Note: the PDK is modified. The flow below ran on IHP SG13G2 with a modified .lib file, in which the cells' delays, pin capacitances and power were randomly rescaled. The results are therefore not those of the original IHP SG13G2. The other PDK files (.lef, .gds, wire RC) are unchanged.

<file path="src/rtl/out_uart_reporter.sv">
// out_uart_reporter: prints each strobed out_val as two ASCII hex characters on an 8N1 UART line.
// Build option: define OUT_REPORT_CRLF_EN to append CR LF to every report.
package arch_defs_pkg;
    localparam int unsigned DATA_WIDTH = 8;
endpackage

module out_uart_reporter
    import arch_defs_pkg::*;
#(
    parameter int unsigned CLK_FREQ_HZ = 100_000_000,
    parameter int unsigned BAUD_RATE   = 115_200
) (
    input  logic                  clk,
    input  logic                  reset,
    input  logic [DATA_WIDTH-1:0] out_val,
    input  logic                  out_strobe,
    output logic                  uart_tx,
    output logic                  busy,
    output logic                  overrun
);

    localparam int unsigned DIV = CLK_FREQ_HZ / BAUD_RATE;
    localparam int unsigned CW  = (DIV > 1) ? $clog2(DIV) : 1;
`ifdef OUT_REPORT_CRLF_EN
    localparam int unsigned NCHARS = 4;
`else
    localparam int unsigned NCHARS = 2;
`endif
    localparam int unsigned IW = $clog2(NCHARS);
    localparam logic [CW-1:0] BAUD_LAST = CW'(DIV - 1);
    localparam logic [IW-1:0] CHAR_LAST = IW'(NCHARS - 1);

    generate
        if (DIV < 2) begin : g_div_check
            $fatal(1, "out_uart_reporter: CLK_FREQ_HZ/BAUD_RATE must be at least 2");
        end
    endgenerate

    typedef enum logic [1:0] {
        S_IDLE,
        S_START,
        S_DATA,
        S_STOP
    } state_t;

    state_t                r_state, w_state_nxt;
    logic [CW-1:0]         r_baud_cnt, w_baud_nxt;
    logic [2:0]            r_bit_idx, w_bit_nxt;
    logic [IW-1:0]         r_char_idx, w_char_nxt;
    logic [DATA_WIDTH-1:0] r_cur_val, w_cur_nxt;
    logic [DATA_WIDTH-1:0] r_pend_val, w_pend_val_nxt;
    logic                  r_pend_valid, w_pend_valid_nxt;
    logic                  r_overrun, w_overrun_nxt;
    logic                  r_tx, w_tx_nxt;
    logic                  w_bit_end;
    logic                  w_report_end;
    logic                  w_strobe_starts;
    logic [7:0]            w_char_byte;

    function automatic logic [7:0] f_hex(input logic [3:0] n);
        return (n < 4'd10) ? (8'h30 + {4'b0000, n}) : (8'h37 + {4'b0000, n});
    endfunction

    function automatic logic [7:0] f_char(input logic [DATA_WIDTH-1:0] val,
                                          input logic [IW-1:0]         idx);
        logic [7:0] c;
        c = f_hex(val[7:4]);
        if (idx == IW'(1)) c = f_hex(val[3:0]);
`ifdef OUT_REPORT_CRLF_EN
        else if (idx == IW'(2)) c = 8'h0D;
        else if (idx == IW'(3)) c = 8'h0A;
`endif
        return c;
    endfunction

    always_comb begin
        w_state_nxt      = r_state;
        w_baud_nxt       = r_baud_cnt;
        w_bit_nxt        = r_bit_idx;
        w_char_nxt       = r_char_idx;
        w_cur_nxt        = r_cur_val;
        w_pend_val_nxt   = r_pend_val;
        w_pend_valid_nxt = r_pend_valid;
        w_overrun_nxt    = r_overrun;
        w_strobe_starts  = 1'b0;
        w_bit_end        = (r_baud_cnt == BAUD_LAST);
        w_report_end     = (r_state == S_STOP) && w_bit_end && (r_char_idx == CHAR_LAST);

        case (r_state)
            S_IDLE: begin
                if (out_strobe) begin
                    w_strobe_starts = 1'b1;
                    w_cur_nxt       = out_val;
                    w_char_nxt      = '0;
                    w_baud_nxt      = '0;
                    w_state_nxt     = S_START;
                end
            end
            S_START: begin
                if (w_bit_end) begin
                    w_baud_nxt  = '0;
                    w_bit_nxt   = '0;
                    w_state_nxt = S_DATA;
                end else begin
                    w_baud_nxt = r_baud_cnt + CW'(1);
                end
            end
            S_DATA: begin
                if (w_bit_end) begin
                    w_baud_nxt = '0;
                    if (r_bit_idx == 3'd7) w_state_nxt = S_STOP;
                    else                   w_bit_nxt   = r_bit_idx + 3'd1;
                end else begin
                    w_baud_nxt = r_baud_cnt + CW'(1);
                end
            end
            S_STOP: begin
                if (w_bit_end) begin
                    w_baud_nxt = '0;
                    if (r_char_idx != CHAR_LAST) begin
                        w_char_nxt  = r_char_idx + IW'(1);
                        w_state_nxt = S_START;
                    end else if (r_pend_valid) begin
                        w_cur_nxt        = r_pend_val;
                        w_pend_valid_nxt = 1'b0;
                        w_char_nxt       = '0;
                        w_state_nxt      = S_START;
                    end else if (out_strobe) begin
                        w_strobe_starts = 1'b1;
                        w_cur_nxt       = out_val;
                        w_char_nxt      = '0;
                        w_state_nxt     = S_START;
                    end else begin
                        w_char_nxt  = '0;
                        w_state_nxt = S_IDLE;
                    end
                end else begin
                    w_baud_nxt = r_baud_cnt + CW'(1);
                end
            end
            default: w_state_nxt = S_IDLE;
        endcase

        // A strobe landing as pending drains refills the slot without counting as overrun.
        if (out_strobe && !w_strobe_starts) begin
            if (r_pend_valid && !w_report_end) w_overrun_nxt = 1'b1;
            w_pend_val_nxt   = out_val;
            w_pend_valid_nxt = 1'b1;
        end

        w_char_byte = f_char(w_cur_nxt, w_char_nxt);
        case (w_state_nxt)
            S_START: w_tx_nxt = 1'b0;
            S_DATA:  w_tx_nxt = w_char_byte[w_bit_nxt];
            default: w_tx_nxt = 1'b1;
        endcase
    end

    always_ff @(posedge clk or negedge reset) begin
        if (!reset) begin
            r_state      <= S_IDLE;
            r_baud_cnt   <= '0;
            r_bit_idx    <= '0;
            r_char_idx   <= '0;
            r_cur_val    <= '0;
            r_pend_val   <= '0;
            r_pend_valid <= 1'b0;
            r_overrun    <= 1'b0;
            r_tx         <= 1'b1;
        end else begin
            r_state      <= w_state_nxt;
            r_baud_cnt   <= w_baud_nxt;
            r_bit_idx    <= w_bit_nxt;
            r_char_idx   <= w_char_nxt;
            r_cur_val    <= w_cur_nxt;
            r_pend_val   <= w_pend_val_nxt;
            r_pend_valid <= w_pend_valid_nxt;
            r_overrun    <= w_overrun_nxt;
            r_tx         <= w_tx_nxt;
        end
    end

    assign uart_tx = r_tx;
    assign busy    = (r_state != S_IDLE);
    assign overrun = r_overrun;

endmodule
</file>
<file path="config.mk">
export PLATFORM = ihp-sg13g2
export DESIGN_NAME = out_uart_reporter
export DESIGN_NICKNAME = d
export VERILOG_FILES = /design/src/rtl/out_uart_reporter.sv
export SDC_FILE = /design/constraint.sdc
export NUM_CORES = 1
export LEC_CHECK = 0
export BUFFER_PORTS_ARGS = -buffer_cell sg13g2_buf_2
export CAP_MARGIN = 15
export CORE_UTILIZATION = 39
export CTS_CLUSTER_SIZE = 6
export DETAILED_ROUTE_END_ITERATION = 7
export GPL_TIMING_DRIVEN = 0
export LIB_FILES = /design/modified/sg13g2_stdcell_typ_1p20V_25C.lib
export PLACE_DENSITY = 0.66
export SLEW_MARGIN = 20
export SYNTH_ARGS = -nofsm -noshare
export SYNTH_HDL_FRONTEND = slang
export SYNTH_SLANG_ARGS = --single-unit
</file>
<file path="constraint.sdc">
create_clock -name clk -period 1.9 [get_ports clk]
set_input_delay 0.095 -clock clk [delete_from_list [all_inputs] [get_ports clk]]
set_output_delay 0.095 -clock clk [all_outputs]
set_load 0.02 [all_outputs]
</file>
<file path="ihp-sg13g2_excerpts/config.mk">
# Excerpt of ihp-sg13g2/config.mk
# A value set with ?= is a default, which the design's own settings replace.
export DONT_USE_CELLS += \
sg13g2_lgcp_1 \
sg13g2_sighold \
sg13g2_slgcp_1 \
sg13g2_dfrbp_2
export IO_PLACER_V ?= Metal2
export IO_PLACER_H ?= Metal3
export CORE_MARGIN ?= 17.5
export PLACE_DENSITY ?= 0.65
export MIN_ROUTING_LAYER    ?= Metal2
export MAX_ROUTING_LAYER    ?= Metal5
</file>
<file path="ihp-sg13g2_excerpts/tech.lef">
# Excerpt of ihp-sg13g2/lef/sg13g2_tech.lef
LAYER Metal2
  TYPE ROUTING ;
  DIRECTION VERTICAL ;
  PITCH 0.48 ;
  WIDTH 0.20 ;
END Metal2
LAYER Metal3
  TYPE ROUTING ;
  DIRECTION HORIZONTAL ;
  PITCH 0.42 ;
  WIDTH 0.20 ;
END Metal3
LAYER Metal4
  TYPE ROUTING ;
  DIRECTION VERTICAL ;
  PITCH 0.48 ;
  WIDTH 0.20 ;
END Metal4
LAYER Metal5
  TYPE ROUTING ;
  DIRECTION HORIZONTAL ;
  PITCH 0.42 ;
  WIDTH 0.20 ;
END Metal5
# Excerpt of ihp-sg13g2/lef/sg13g2_stdcell.lef
SITE CoreSite
  CLASS CORE ;
  SIZE 0.48 BY 3.78 ;
END CoreSite
</file>
<file path="ihp-sg13g2_excerpts/setRC.tcl">
# Excerpt of ihp-sg13g2/setRC.tcl
# kohm/um and pF/um, for estimates until the routed wires are extracted.
set_layer_rc -layer Metal2 -resistance 2.53519E-03 -capacitance 1.69121E-04
set_layer_rc -layer Metal3 -resistance 1.54329E-03 -capacitance 1.82832E-04
set_layer_rc -layer Metal4 -resistance 6.31424E-04 -capacitance 1.66454E-04
set_layer_rc -layer Metal5 -resistance 6.84051E-04 -capacitance 8.57431E-05
set_wire_rc -signal -resistance 2.07259E-03 -capacitance 1.73072E-04
set_wire_rc -clock -resistance 2.48603E-03 -capacitance 1.44812E-04
</file>
<file path="ihp-sg13g2_excerpts/modified/cells.lib">
/* modified .lib: these are not the original PDK's values */
/* Excerpt of the modified library that the flow read. Cells: for some kinds of gate, the type with
   the most instances after synthesis. It also covers part of the worst setup path after synthesis.
   Some of that path's arcs have their delay table, with only the index points near the path's slews
   and loads. Of an arc's conditions, only those that set its delay on the path are kept. The other
   tables are samples, cut to their first index points. Other cells, attributes and tables are
   omitted. */
/* /design/modified/sg13g2_stdcell_typ_1p20V_25C.lib (modified) */
library (sg13g2_stdcell_typ_1p20V_25C) {
  delay_model : table_lookup;
  capacitive_load_unit (1,pf);
  leakage_power_unit : "1pW";
  time_unit : "1ns";
  voltage_unit : "1V";
  nom_voltage : 1.2;
  power_lut_template (POWER_7x7ds1) {
    variable_1 : input_transition_time;
    variable_2 : total_output_net_capacitance;
  }
  lu_table_template (TIMING_DELAY_7x7ds1) {
    variable_1 : input_net_transition;
    variable_2 : total_output_net_capacitance;
  }
  power_lut_template (passive_POWER_7x1ds1) {
    variable_1 : input_transition_time;
  }
  cell (sg13g2_a21oi_1) {
    area : 9.072;
    cell_leakage_power : 148.82;
    pin (Y) {
      direction : "output";
      function : "!((A1*A2)+B1)";
    }
    pin (A1) {
      direction : "input";
      capacitance : 0.00226044;
      rise_capacitance : 0.00223944;
      fall_capacitance : 0.00228144;
    }
    pin (A2) {
      direction : "input";
      capacitance : 0.00228712;
      rise_capacitance : 0.00232187;
      fall_capacitance : 0.00225237;
    }
    pin (B1) {
      direction : "input";
      capacitance : 0.00215872;
      rise_capacitance : 0.0022116;
      fall_capacitance : 0.00210584;
    }
  }
  cell (sg13g2_a221oi_1) {
    area : 14.5152;
    pin (Y) {
      direction : "output";
      function : "!((A1*A2)+(B1*B2)+C1)";
      timing () {
        related_pin : "A1";
        timing_sense : negative_unate;
        timing_type : combinational;
        when : "(A2 * B1 * !B2 * !C1)";
        cell_rise (TIMING_DELAY_7x7ds1) {
          index_1 ("0.0186, 0.0966, 0.174");
          index_2 ("0.001, 0.0234");
          values ( \
            "0.162321, 0.467172", \
            "0.205408, 0.513456", \
            "0.235313, 0.548345" \
          );
        }
      }
    }
    pin (A1) {
      direction : "input";
      capacitance : 0.00222491;
      rise_capacitance : 0.00220594;
      fall_capacitance : 0.00224389;
    }
    pin (A2) {
      direction : "input";
      capacitance : 0.00225185;
      rise_capacitance : 0.00228807;
      fall_capacitance : 0.00221564;
    }
    pin (B1) {
      direction : "input";
      capacitance : 0.0021934;
      rise_capacitance : 0.00218716;
      fall_capacitance : 0.00219964;
    }
    pin (B2) {
      direction : "input";
      capacitance : 0.00226544;
      rise_capacitance : 0.00231394;
      fall_capacitance : 0.00221696;
    }
    pin (C1) {
      direction : "input";
      capacitance : 0.00214193;
      rise_capacitance : 0.00220003;
      fall_capacitance : 0.00208382;
    }
  }
  cell (sg13g2_and2_1) {
    area : 9.072;
    cell_leakage_power : 187.15;
    pin (X) {
      direction : "output";
      function : "(A*B)";
      timing () {
        related_pin : "A";
        timing_sense : positive_unate;
        timing_type : combinational;
        cell_fall (TIMING_DELAY_7x7ds1) {
          index_1 ("0.0186, 0.0966");
          index_2 ("0.001, 0.0234");
          values ( \
            "0.0507425, 0.101068", \
            "0.0809438, 0.132524" \
          );
        }
      }
    }
    pin (A) {
      direction : "input";
      capacitance : 0.00251713;
      rise_capacitance : 0.00251893;
      fall_capacitance : 0.00251533;
    }
    pin (B) {
      direction : "input";
      capacitance : 0.00251076;
      rise_capacitance : 0.0025636;
      fall_capacitance : 0.00245791;
    }
  }
  cell (sg13g2_buf_8) {
    area : 23.5872;
    cell_leakage_power : 678.836;
    pin (X) {
      direction : "output";
      function : "A";
      timing () {
        related_pin : "A";
        timing_sense : positive_unate;
        timing_type : combinational;
        cell_fall (TIMING_DELAY_7x7ds1) {
          index_1 ("0.0186, 0.0966");
          index_2 ("0.001, 0.1872");
          values ( \
            "0.0806922, 0.164588", \
            "0.128253, 0.213697" \
          );
        }
      }
    }
    pin (A) {
      direction : "input";
      capacitance : 0.00599605;
      rise_capacitance : 0.0060962;
      fall_capacitance : 0.0058959;
    }
  }
  cell (sg13g2_dfrbpq_1) {
    area : 48.9888;
    cell_leakage_power : 872.982;
    pin (Q) {
      direction : "output";
      function : "IQ";
      timing () {
        related_pin : "CLK";
        timing_sense : non_unate;
        timing_type : rising_edge;
        cell_fall (TIMING_DELAY_7x7ds1) {
          index_1 ("0.0186, 0.0966, 0.174");
          index_2 ("0.001, 0.0234");
          values ( \
            "0.206742, 0.280218", \
            "0.257138, 0.330783", \
            "0.291017, 0.364623" \
          );
        }
      }
    }
    pin (CLK) {
      direction : "input";
      capacitance : 0.00229883;
      rise_capacitance : 0.00246456;
      fall_capacitance : 0.00210549;
      internal_power () {
        rise_power (passive_POWER_7x1ds1) {
          index_1 ("0.0186, 0.0966, 0.174");
          values ( \
            "0.0131457, 0.012686, 0.0127174" \
          );
        }
      }
    }
    pin (D) {
      direction : "input";
      capacitance : 0.00117828;
      rise_capacitance : 0.00116991;
      fall_capacitance : 0.00118667;
    }
    pin (RESET_B) {
      direction : "input";
      capacitance : 0.00422193;
      rise_capacitance : 0.00423017;
      fall_capacitance : 0.00421506;
    }
    ff (IQ,IQN) {
      clear : "RESET_B'";
      clocked_on : "CLK";
      next_state : "D";
    }
  }
  cell (sg13g2_inv_1) {
    area : 5.4432;
    cell_leakage_power : 63.6332;
    pin (Y) {
      direction : "output";
      function : "!(A)";
      timing () {
        related_pin : "A";
        timing_sense : negative_unate;
        timing_type : combinational;
        cell_rise (TIMING_DELAY_7x7ds1) {
          index_1 ("0.0186, 0.0966");
          index_2 ("0.001, 0.0234");
          values ( \
            "0.0201534, 0.083199", \
            "0.0390367, 0.124831" \
          );
        }
      }
    }
    pin (A) {
      direction : "input";
      capacitance : 0.00215059;
      rise_capacitance : 0.0021894;
      fall_capacitance : 0.00211178;
    }
  }
  cell (sg13g2_mux2_1) {
    area : 18.144;
    cell_leakage_power : 246.339;
    pin (X) {
      direction : "output";
      function : "(!S*A0)+(S*A1)";
      timing () {
        related_pin : "A0";
        timing_sense : positive_unate;
        timing_type : combinational;
        cell_rise (TIMING_DELAY_7x7ds1) {
          index_1 ("0.0186, 0.0966");
          index_2 ("0.001, 0.0234, 0.039");
          values ( \
            "0.068431, 0.1296, 0.168049", \
            "0.0991918, 0.160649, 0.199182" \
          );
        }
      }
      internal_power () {
        related_pin : "S";
        rise_power (POWER_7x7ds1) {
          index_1 ("0.0186, 0.0966");
          index_2 ("0.001, 0.0234, 0.039");
          values ( \
            "0.0168828, 0.0175907, 0.0176419", \
            "0.0167129, 0.0173849, 0.0174935" \
          );
        }
      }
    }
    pin (A0) {
      direction : "input";
      capacitance : 0.00216883;
      rise_capacitance : 0.00220195;
      fall_capacitance : 0.0021357;
    }
    pin (A1) {
      direction : "input";
      capacitance : 0.00225;
      rise_capacitance : 0.00228298;
      fall_capacitance : 0.00221701;
    }
    pin (S) {
      direction : "input";
      capacitance : 0.00393924;
      rise_capacitance : 0.00397534;
      fall_capacitance : 0.00390314;
    }
  }
  cell (sg13g2_nand2_1) {
    area : 7.2576;
    cell_leakage_power : 88.5577;
    pin (Y) {
      direction : "output";
      function : "!(A*B)";
      timing () {
        related_pin : "A";
        timing_sense : negative_unate;
        timing_type : combinational;
        cell_rise (TIMING_DELAY_7x7ds1) {
          index_1 ("0.0186, 0.0966, 0.174");
          index_2 ("0.001, 0.0234, 0.039");
          values ( \
            "0.0279431, 0.106838, 0.160018", \
            "0.0537579, 0.159301, 0.214378", \
            "0.0666405, 0.200869, 0.262524" \
          );
        }
      }
    }
    pin (A) {
      direction : "input";
      capacitance : 0.00202015;
      rise_capacitance : 0.00204935;
      fall_capacitance : 0.00199095;
    }
    pin (B) {
      direction : "input";
      capacitance : 0.00208468;
      rise_capacitance : 0.00216722;
      fall_capacitance : 0.00200214;
    }
  }
  cell (sg13g2_nor2_1) {
    area : 7.2576;
    cell_leakage_power : 82.9235;
    pin (Y) {
      direction : "output";
      function : "!(A+B)";
    }
    pin (A) {
      direction : "input";
      capacitance : 0.00237173;
      rise_capacitance : 0.0023495;
      fall_capacitance : 0.00239396;
    }
    pin (B) {
      direction : "input";
      capacitance : 0.00227687;
      rise_capacitance : 0.00233436;
      fall_capacitance : 0.00221937;
    }
  }
  cell (sg13g2_nor2b_1) {
    area : 9.072;
    pin (Y) {
      direction : "output";
      function : "!(A+!B_N)";
      timing () {
        related_pin : "B_N";
        timing_sense : positive_unate;
        timing_type : combinational;
        cell_rise (TIMING_DELAY_7x7ds1) {
          index_1 ("0.174, 0.3294");
          index_2 ("0.001, 0.0234");
          values ( \
            "0.147307, 0.300122", \
            "0.182886, 0.336624" \
          );
        }
      }
    }
    pin (A) {
      direction : "input";
      capacitance : 0.00228031;
      rise_capacitance : 0.00233796;
      fall_capacitance : 0.00222267;
    }
    pin (B_N) {
      direction : "input";
      capacitance : 0.00176743;
      rise_capacitance : 0.00179098;
      fall_capacitance : 0.00174388;
    }
  }
  cell (sg13g2_o21ai_1) {
    area : 9.072;
    cell_leakage_power : 130.439;
    pin (Y) {
      direction : "output";
      function : "!((A1+A2)*B1)";
      timing () {
        related_pin : "A2";
        timing_sense : negative_unate;
        timing_type : combinational;
        cell_rise (TIMING_DELAY_7x7ds1) {
          index_1 ("0.0186, 0.0966");
          index_2 ("0.001, 0.0234");
          values ( \
            "0.0853863, 0.315891", \
            "0.12833, 0.367908" \
          );
        }
      }
      internal_power () {
        related_pin : "B1";
        rise_power (POWER_7x7ds1) {
          index_1 ("0.0186, 0.0966, 0.174");
          index_2 ("0.001, 0.0234, 0.039");
          values ( \
            "0.00253743, 0.0033069, 0.00329548", \
            "0.00230764, 0.00295326, 0.00301165", \
            "0.0025298, 0.00273652, 0.00294082" \
          );
        }
      }
    }
    pin (A1) {
      direction : "input";
      capacitance : 0.00236009;
      rise_capacitance : 0.00242493;
      fall_capacitance : 0.00229524;
    }
    pin (A2) {
      direction : "input";
      capacitance : 0.00233842;
      rise_capacitance : 0.00246928;
      fall_capacitance : 0.00220756;
    }
    pin (B1) {
      direction : "input";
      capacitance : 0.00224674;
      rise_capacitance : 0.00230973;
      fall_capacitance : 0.00218375;
    }
  }
  cell (sg13g2_or2_1) {
    area : 9.072;
    cell_leakage_power : 152.81;
    pin (X) {
      direction : "output";
      function : "(A+B)";
      timing () {
        related_pin : "A";
        timing_sense : positive_unate;
        timing_type : combinational;
        cell_rise (TIMING_DELAY_7x7ds1) {
          index_1 ("0.0186, 0.0966, 0.174");
          index_2 ("0.001, 0.0234");
          values ( \
            "0.0822954, 0.178618", \
            "0.136554, 0.233641", \
            "0.171546, 0.269901" \
          );
        }
      }
    }
    pin (A) {
      direction : "input";
      capacitance : 0.00234531;
      rise_capacitance : 0.00233634;
      fall_capacitance : 0.00235428;
    }
    pin (B) {
      direction : "input";
      capacitance : 0.00218226;
      rise_capacitance : 0.00223151;
      fall_capacitance : 0.00213301;
    }
  }
  cell (sg13g2_xnor2_1) {
    area : 14.5152;
    cell_leakage_power : 290.203;
    pin (Y) {
      direction : "output";
      function : "!(A^B)";
      timing () {
        related_pin : "A";
        timing_sense : non_unate;
        timing_type : combinational;
        cell_rise (TIMING_DELAY_7x7ds1) {
          index_1 ("0.0186, 0.0966");
          index_2 ("0.001, 0.0234, 0.039");
          values ( \
            "0.0533082, 0.182687, 0.27082", \
            "0.080299, 0.214211, 0.302701" \
          );
        }
      }
    }
    pin (A) {
      direction : "input";
      capacitance : 0.00477852;
      rise_capacitance : 0.00480673;
      fall_capacitance : 0.00475031;
    }
    pin (B) {
      direction : "input";
      capacitance : 0.00432506;
      rise_capacitance : 0.00434317;
      fall_capacitance : 0.00430696;
    }
  }
}
</file>
Results with the modified .lib:
Word level (Yosys, flattened, before mapping)
Cells that the tools add are included.
{"block": "totals", "inputBits": 11, "register_bits": 35, "mem_bits_rw": 0, "latch_bits": 0, "elab_cells": 81, "output_inout_bits": 3, "memories": 0, "mem_bits_ro": 0}
{"block": "op_classes", "n_lt_le_gt_ge": 3, "n_bitwise": 0, "mul": 0, "add_sub_neg": 7, "n_reduce_logical": 14, "shift": 0, "muxes": 40, "n_eq_ne": 8, "div_mod_pow": 0}
{"cell": "$mux 8", "n": 4}
{"cell": "$add 6x4->7 const A", "n": 4}
{"cell": "$mux 7", "n": 3}
{"cell": "$mux 10", "n": 2}
{"cell": "$pmux 10 s2", "n": 1}
{"cell": "$pmux 8 s2", "n": 1}
{"cell": "$mux 1", "n": 15}
{"cell": "$add 10x1->10 const B", "n": 1}
{"cell": "$eq 10x10->1 const B", "n": 1}
{"cell": "$mux 2", "n": 5}
{"cell": "$mux 3", "n": 3}
{"cell": "$lt 4x4->1 const B", "n": 2}
{"cell": "$pmux 2 s4", "n": 1}
{"cell": "$reduce_bool 2->1", "n": 4}
{"cell": "$eq 2x2->1 const B", "n": 3}
{"cell": "$pmux 1 s2", "n": 3}
{"cell": "$pmux 3 s2", "n": 1}
{"cell": "$eq 2x1->1 const B", "n": 2}
{"cell": "$logic_and 1x1->1", "n": 4}
{"cell": "$lt 3x4->1 const B", "n": 1}
{"cell": "$add 3x1->3 const B", "n": 1}
{"cell": "$bmux 1 s3", "n": 1}
{"cell": "$eq 3x3->1 const B", "n": 1}
{"cell": "$reduce_and 3->1", "n": 1}
{"cell": "other kinds (6)", "n": 7}

Depth between registers and ports, before layout
{"block": "depth", "ltp_word": 11, "ltp_mapped": 13, "ltp_nobuf": 11}

Worst setup path after synthesis
No wires, ideal clock.
{"block": "synth_timing", "path_kind": "register to register", "start": "reg r_state[0]", "end": "reg r_tx, in the netlist uart_tx", "path_stages_with_launch": 13, "synth_period_minus_slack_ns": 1.908, "setup_slack_ns": -0.008, "setup_ns": 0.172, "arrival_ns": 1.736, "path_buffers": 3, "required_time_ns": 1.728, "cell_sequence": "dfrbpq_1 > buf_16 > and2_1 > and2_1 > buf_8 > and2_2 > buf_8 > a221oi_1 > nor2b_1 > a22oi_1 > a21o_1 > o21ai_1 > o21ai_1"}
{"block": "synth_between", "elab_chain_cells": 8, "word_cells_on_any_way": 27, "classes_between": "add/sub: 4; order compare: 2; eq/ne: 5; mux: 15; reduce/logical: 1"}
{"element": "from (decl)", "line": "46", "text": "state_t r_state, w_state_nxt;"}
{"element": "from (signal assigned)", "line": "171", "text": "r_state <= w_state_nxt;"}
{"element": "$eq 2x2->1 or $logic_not 2->1 (tied branches)", "line": "89", "text": "case (r_state)"}
{"element": "$pmux 8 s2", "line": "89"}
{"element": "$add 6x4->7 or $lt 4x4->1 (tied branches)", "line": "61", "text": "return (n < 4'd10) ? (8'h30 + {4'b0000, n}) : (8'h37 + {4'b0000, n});"}
{"element": "$mux 7", "line": "61"}
{"element": "$mux 7", "line": "68", "text": "if (idx == IW'(1)) c = f_hex(val[3:0]);"}
{"element": "$bmux 1 s3", "line": "154", "text": "S_DATA: w_tx_nxt = w_char_byte[w_bit_nxt];"}
{"element": "$mux 1 (implied by the code)", "line": "154"}
{"element": "$pmux 1 s2 (*)", "line": "152", "text": "case (w_state_nxt)"}
{"element": "to (signal assigned)", "line": "179", "text": "r_tx <= w_tx_nxt;"}
{"element": "to (decl)", "line": "54", "text": "logic r_tx, w_tx_nxt;"}
Mark *: on every way between the ends. The rest lies on a longest branch, timed or not. The select of a mux whose other input is x is not followed.
A chain may end at the register's enable or synchronous reset.

Worst setup path after layout
{"block": "layout_timing", "start": "reg r_state[0]", "end": "reg r_tx, in the netlist uart_tx"}
{"block": "layout_between", "elab_chain_cells": 8, "word_cells_on_any_way": 27, "classes_between": "add/sub: 4; order compare: 2; eq/ne: 5; mux: 15; reduce/logical: 1"}
{"element": "$eq 2x2->1 or $logic_not 2->1 (tied branches)", "line": "89"}
{"element": "$pmux 8 s2 (*)", "line": "89"}
{"element": "via w_cur_nxt[6]", "line": "50", "text": "logic [DATA_WIDTH-1:0] r_cur_val, w_cur_nxt;"}
{"element": "$add 6x4->7 or $lt 4x4->1 (tied branches)", "line": "61"}
{"element": "$mux 7 (*)", "line": "61"}
{"element": "$mux 7 (*)", "line": "68"}
{"element": "$bmux 1 s3 (*)", "line": "154"}
{"element": "$mux 1 (implied by the code) (*)", "line": "154"}
{"element": "$pmux 1 s2 (*)", "line": "152"}
Mark *: on every way through the listed nets, which the timed path passes. The rest lies on a longest branch. The select of a mux whose other input is x is not followed.

Cells and area after synthesis, for the excerpt's cell types
{"cell": "dfrbpq_1", "n": 35, "total_area_um2": 1714.6}
{"cell": "nand2_1", "n": 27, "total_area_um2": 196.0}
{"cell": "o21ai_1", "n": 23, "total_area_um2": 208.7}
{"cell": "a21oi_1", "n": 20, "total_area_um2": 181.4}
{"cell": "inv_1", "n": 18, "total_area_um2": 98.0}
{"cell": "mux2_1", "n": 17, "total_area_um2": 308.4}
{"cell": "and2_1", "n": 16, "total_area_um2": 145.2}
{"cell": "nor2_1", "n": 16, "total_area_um2": 116.1}
{"cell": "a221oi_1", "n": 10, "total_area_um2": 145.2}
{"cell": "buf_8", "n": 6, "total_area_um2": 141.5}
{"cell": "nor2b_1", "n": 6, "total_area_um2": 54.4}
{"cell": "or2_1", "n": 3, "total_area_um2": 27.2}
{"cell": "xnor2_1", "n": 2, "total_area_um2": 29.0}
{"cell": "types not in the excerpt (22)", "n": 44, "total_area_um2": 535.1}
{"cell": "all cells", "n": 243, "total_area_um2": 3900.8}

Slew, load and delay along the worst setup path after synthesis
No wires, ideal clock.
{"block": "synth_path_start", "path_kind": "register to register", "launch_clock_arrival_ns": 0.0000}
{"cell": "dfrbpq_1", "pins": "CLK to Q", "edge_in_out": "rise to fall", "input_slew_ns": 0.0000, "fanout": 1, "output_load_pF": 0.0117, "arc_delay_ns": 0.2299, "t_out_ns": 0.2299}
{"cell": "buf_16", "pins": "A to X", "edge_in_out": "fall to fall", "input_slew_ns": 0.0607, "fanout": 10, "output_load_pF": 0.0247, "arc_delay_ns": 0.1118, "t_out_ns": 0.3417}
{"cell": "and2_1", "pins": "A to X", "edge_in_out": "fall to fall", "input_slew_ns": 0.0282, "fanout": 2, "output_load_pF": 0.0045, "arc_delay_ns": 0.0624, "t_out_ns": 0.4041}
{"cell": "and2_1", "pins": "B to X", "edge_in_out": "fall to fall", "input_slew_ns": 0.0236, "fanout": 1, "output_load_pF": 0.0059, "arc_delay_ns": 0.0685, "t_out_ns": 0.4726}
{"cell": "buf_8", "pins": "A to X", "edge_in_out": "fall to fall", "input_slew_ns": 0.0267, "fanout": 9, "output_load_pF": 0.0205, "arc_delay_ns": 0.0944, "t_out_ns": 0.5670}
{"cell": "and2_2", "pins": "B to X", "edge_in_out": "fall to fall", "input_slew_ns": 0.0302, "fanout": 2, "output_load_pF": 0.0081, "arc_delay_ns": 0.0814, "t_out_ns": 0.6485}
{"cell": "buf_8", "pins": "A to X", "edge_in_out": "fall to fall", "input_slew_ns": 0.0261, "fanout": 10, "output_load_pF": 0.0244, "arc_delay_ns": 0.0958, "t_out_ns": 0.7443}
{"cell": "a221oi_1", "pins": "A1 to Y", "edge_in_out": "fall to rise", "input_slew_ns": 0.0320, "fanout": 3, "output_load_pF": 0.0086, "arc_delay_ns": 0.2734, "t_out_ns": 1.0178}
{"cell": "nor2b_1", "pins": "B_N to Y", "edge_in_out": "rise to rise", "input_slew_ns": 0.2675, "fanout": 3, "output_load_pF": 0.0069, "arc_delay_ns": 0.2094, "t_out_ns": 1.2271}
{"cell": "a22oi_1", "pins": "B2 to Y", "edge_in_out": "rise to fall", "input_slew_ns": 0.1137, "fanout": 1, "output_load_pF": 0.0021, "arc_delay_ns": 0.1042, "t_out_ns": 1.3313}
{"cell": "a21o_1", "pins": "A2 to X", "edge_in_out": "fall to fall", "input_slew_ns": 0.0883, "fanout": 1, "output_load_pF": 0.0022, "arc_delay_ns": 0.2006, "t_out_ns": 1.5320}
{"cell": "o21ai_1", "pins": "A2 to Y", "edge_in_out": "fall to rise", "input_slew_ns": 0.0400, "fanout": 1, "output_load_pF": 0.0025, "arc_delay_ns": 0.1124, "t_out_ns": 1.6444}
{"cell": "o21ai_1", "pins": "A2 to Y", "edge_in_out": "rise to fall", "input_slew_ns": 0.0942, "fanout": 1, "output_load_pF": 0.0012, "arc_delay_ns": 0.0916, "t_out_ns": 1.7360}
{"block": "synth_path_end", "arrival_ns": 1.7360, "required_time_ns": 1.7276, "setup_slack_ns": -0.0084}

Results with the modified .lib:
==> metrics.txt <==
HP Class input port to async pin; clock share of power a little under a third; pins over their fanout limit 0; Post-DP Area 0.004142 sq mm; n_diodes 0; post-DP HPWL approximately 5.4 mm; VDD IR max 4.259 mV; static leakage between 500 and 600 nW; top post-synthesis cells by count 35 x dfrbpq_1, 27 x nand2_1, 23 x o21ai_1; min cycle time layout around 2.3 ns; IO Pins 14; final worst slack -0.3723 ns; global route overflow 0; Port Buf Inserts 13; FF+latch count, synth 35; die footprint 0.01823 sq mm; vias per cell around 6.2; clk buf depth 2; Power Internal around 1.6 mW; crit path buf inv count 6; Max H-tree Level 3; Fin. Hold Viols 0; number of global-route vias before repair 1981; Critical Path Max Stage Delay approximately 0.26 ns; Slew @ Worst Pin approximately 0.36 ns; worst reg2reg path depth 15; initial core utilization 39.95%; normalized max-slew margin 85.75%; top cells by area, synth dfrbpq_1 44%, mux2_1 7.9%, o21ai_1 5.3%, nand2_1 5.0%, a21oi_1 4.7%; Critical Path, Cell by Cell buf_8 > and2_1 > and2_1 > buf_8 > and2_2 > buf_8 > buf_16 > a221oi_1 > buf_2 > inv_2 > and2_1 > a221oi_1 > a21o_1 > o21ai_1 > o21ai_1; combinational share of power ~5.2%; Critical Path AT between 2 and 2.5 ns; Net Count, Synth about 250; CTS tree built; post-route cell area between 0.004 and 0.005 sq mm; WP data required 1.99 ns; GRT Total Usage between 6 and 7%; nets 333; layout cell share with drive strength beyond 1 between 20% and 30%; Reg2Reg Setup Slack -0.37 ns; Core Util, Final 51.00%; Pwr Density around 360 mW/mm^2; DRT iter0 DRCs 120; die width around 140 um; drt wl/cell 25.05 um; first drt pass iteration count 4; top-count cell post-synth dfrbpq_1; RSZ-0062 raised after global routing true; Mean Syn Cell Area 16.05 sq um; # DRC 0; largest net degree at the start of global routing 9; fin. max-slew vios 0; via count 1999; Detail Route Antenna Nets 0; # Taps 0; Yosys warnings 1; switching pwr a little under 200 uW; Yosys top cell by area dfrbpq_1; Post-Syn Instances ~240; # rows 26; CP Class flop to flop; sequential area share after synthesis between 40% and 50%; clock skew between 0.004 and 0.005 ns; Synth-to-Final Area Change 27.67%; Mapped Area around 0.0039 sq mm; Num CTS Buffers 9; Synth top area share 43.96%; Max Fclk about 440 MHz; Critical Path Source Type flop; area of the core 0.009765 sq mm; RD Place Congestion roughly 0.44; CTS sink cnt 35; Reg2Reg Launch Point r_state[0]; Layout fillers 550; status finished, violations left; Main synth FF type dfrbpq_1; switching part of the total power 10.72%; Worst path slowest cell dfrbpq_2; Cell variety after synth 35; RR Endpoint uart_tx; first-pass GRT wire length 13.08 mm; crit share post-route 119.6%; clock transition at the registers of the reported paths approximately 0.05 ns; CP delay by family, top compound AO/OA/AOI/OAI gates; Die Height 135.0 um; initial antenna violation count 0; Max Fanout on Critical Path 8; routed wire length around 8.1 mm; crit end category flop; sequential fraction of design power a little under two thirds; Clk Latency, worst-skew pair a little under 0.3 ns; # setup viols final 1; TNS Setup -0.3723 ns; failing checks negative setup slack; Max Cap Viol 0; root buffer cell buf_4
cells by family after synthesis:
family                    share of synthesized area (%)
DFF                                               43.96
and+or+nand+nor                                   21.44
xor gates and xnor gates                          1.116
AOI/OAI and AO/OA                                 16.46
buffers and inverters                             9.117
muxes                                             7.907
through the flow:
step | instances | total power, mW | hold WS, ns | setup WS (ns)
after detailed placement | 273 | 1.246 | 0.3168 | -1.045
after global placement | 256 | 1.240 | 0.3145 | -0.3883
after CTS | 313 | 1.804 | 0.003465 | -0.3471
after global routing | 325 | 1.858 | 0.03387 | -0.5175
after floorplan | 243 | 1.216 | 0.2250 | -0.008380
final | 325 | 1.812 | 0.06493 | -0.3723
worst max path at each step:
| stage | startpoint | endpoint | slack [ns] | cells after the start |
|---|---|---|---|---|
| final | r_state[0] | uart_tx | -0.37 | 15 |
| after global routing | r_state[1] | uart_tx | -0.52 | 14 |
| after CTS | r_state[1] | uart_tx | -0.35 | 12 |
| after detailed placement | r_baud_cnt[0] | uart_tx | -1.05 | 13 |
| after global placement | r_state[0] | uart_tx | -0.39 | 11 |
| after floorplan | r_state[0] | uart_tx | -0.008 | 12 |
timing repair:
action,CTS,global route
hold buffers,2,6
endpoints found under the setup margin,28,10
hold endpoints to repair,2,6
setup buffers,26,7
resized for setup,40,13
pin swaps,13,12
flip-flops by register name, summed over array words and instances (netlist names):
register      cells
r_state           2
overrun           1
r_pend_valid      1
r_char_idx        1
r_bit_idx         3
uart_tx           1
r_baud_cnt       10
r_pend_val        8
r_cur_val         8
power groups by stage:
stage	sequential [mW]	combinational (mW)	clock (mW)
6_report	1.16	0.0934	0.561
3_3_place_gp	1.17	0.0704	0
4_1_cts	1.16	0.0795	0.566
5_1_grt	1.16	0.0984	0.602
2_1_floorplan	1.17	0.0469	0
3_5_place_dp	1.17	0.0756	0
cells in the final DEF, fill, tap and decap left out, types with 2 or more instances in the layout:
cell	n
a221oi_1	10
buf_4	16
a21oi_2	5
xnor2_1	2
or2_1	3
dlygate4sd3_1	8
dfrbpq_2	6
buf_16	5
dfrbpq_1	29
nand4_1	5
and2_1	16
mux2_1	17
inv_1	17
nand2_1	27
nor2b_2	4
o21ai_1	23
nand2b_1	9
nor2_1	15
buf_2	22
nor2_2	2
nand3b_1	2
a21oi_1	16
nor2b_1	2
buf_8	10
a21o_1	3
buf_1	33
a22oi_1	5
final cells by class:
cell class / count / area, sq um / share of cell area, %
inverter: 19 / 117.9 / 2.368
clock buffer: 14 / 203.2 / 4.080
timing repair buffer: 70 / 874.5 / 17.56
multi-input combinational: 177 / 1872 / 37.60
buffer: 10 / 186.9 / 3.752
sequential: 35 / 1725 / 34.64
worst register-to-register path: stages, from the launching register on:
cell      delay [ns]
dfrbpq_2        0.26
buf_8           0.10
and2_1          0.07
and2_1          0.07
buf_8           0.09
and2_2          0.08
buf_8           0.10
buf_16          0.10
a221oi_1        0.24
buf_2           0.18
inv_2           0.05
and2_1          0.06
a221oi_1        0.21
a21o_1          0.18
o21ai_1         0.09
o21ai_1         0.18
layer usage:
| metal | GRT usage [%] | vias to the layer above | wire length [um] |
|---|---|---|---|
| Metal1 | - | 1034 | - |
| Metal2 | 17.80 | 900 | 4541 |
| Metal3 | 9.699 | 65 | 3274 |
| Metal4 | 0 | 0 | 325 |
| Metal5 | 0 | - | 0 |
Note: power is estimated with default switching activity, not from simulation.
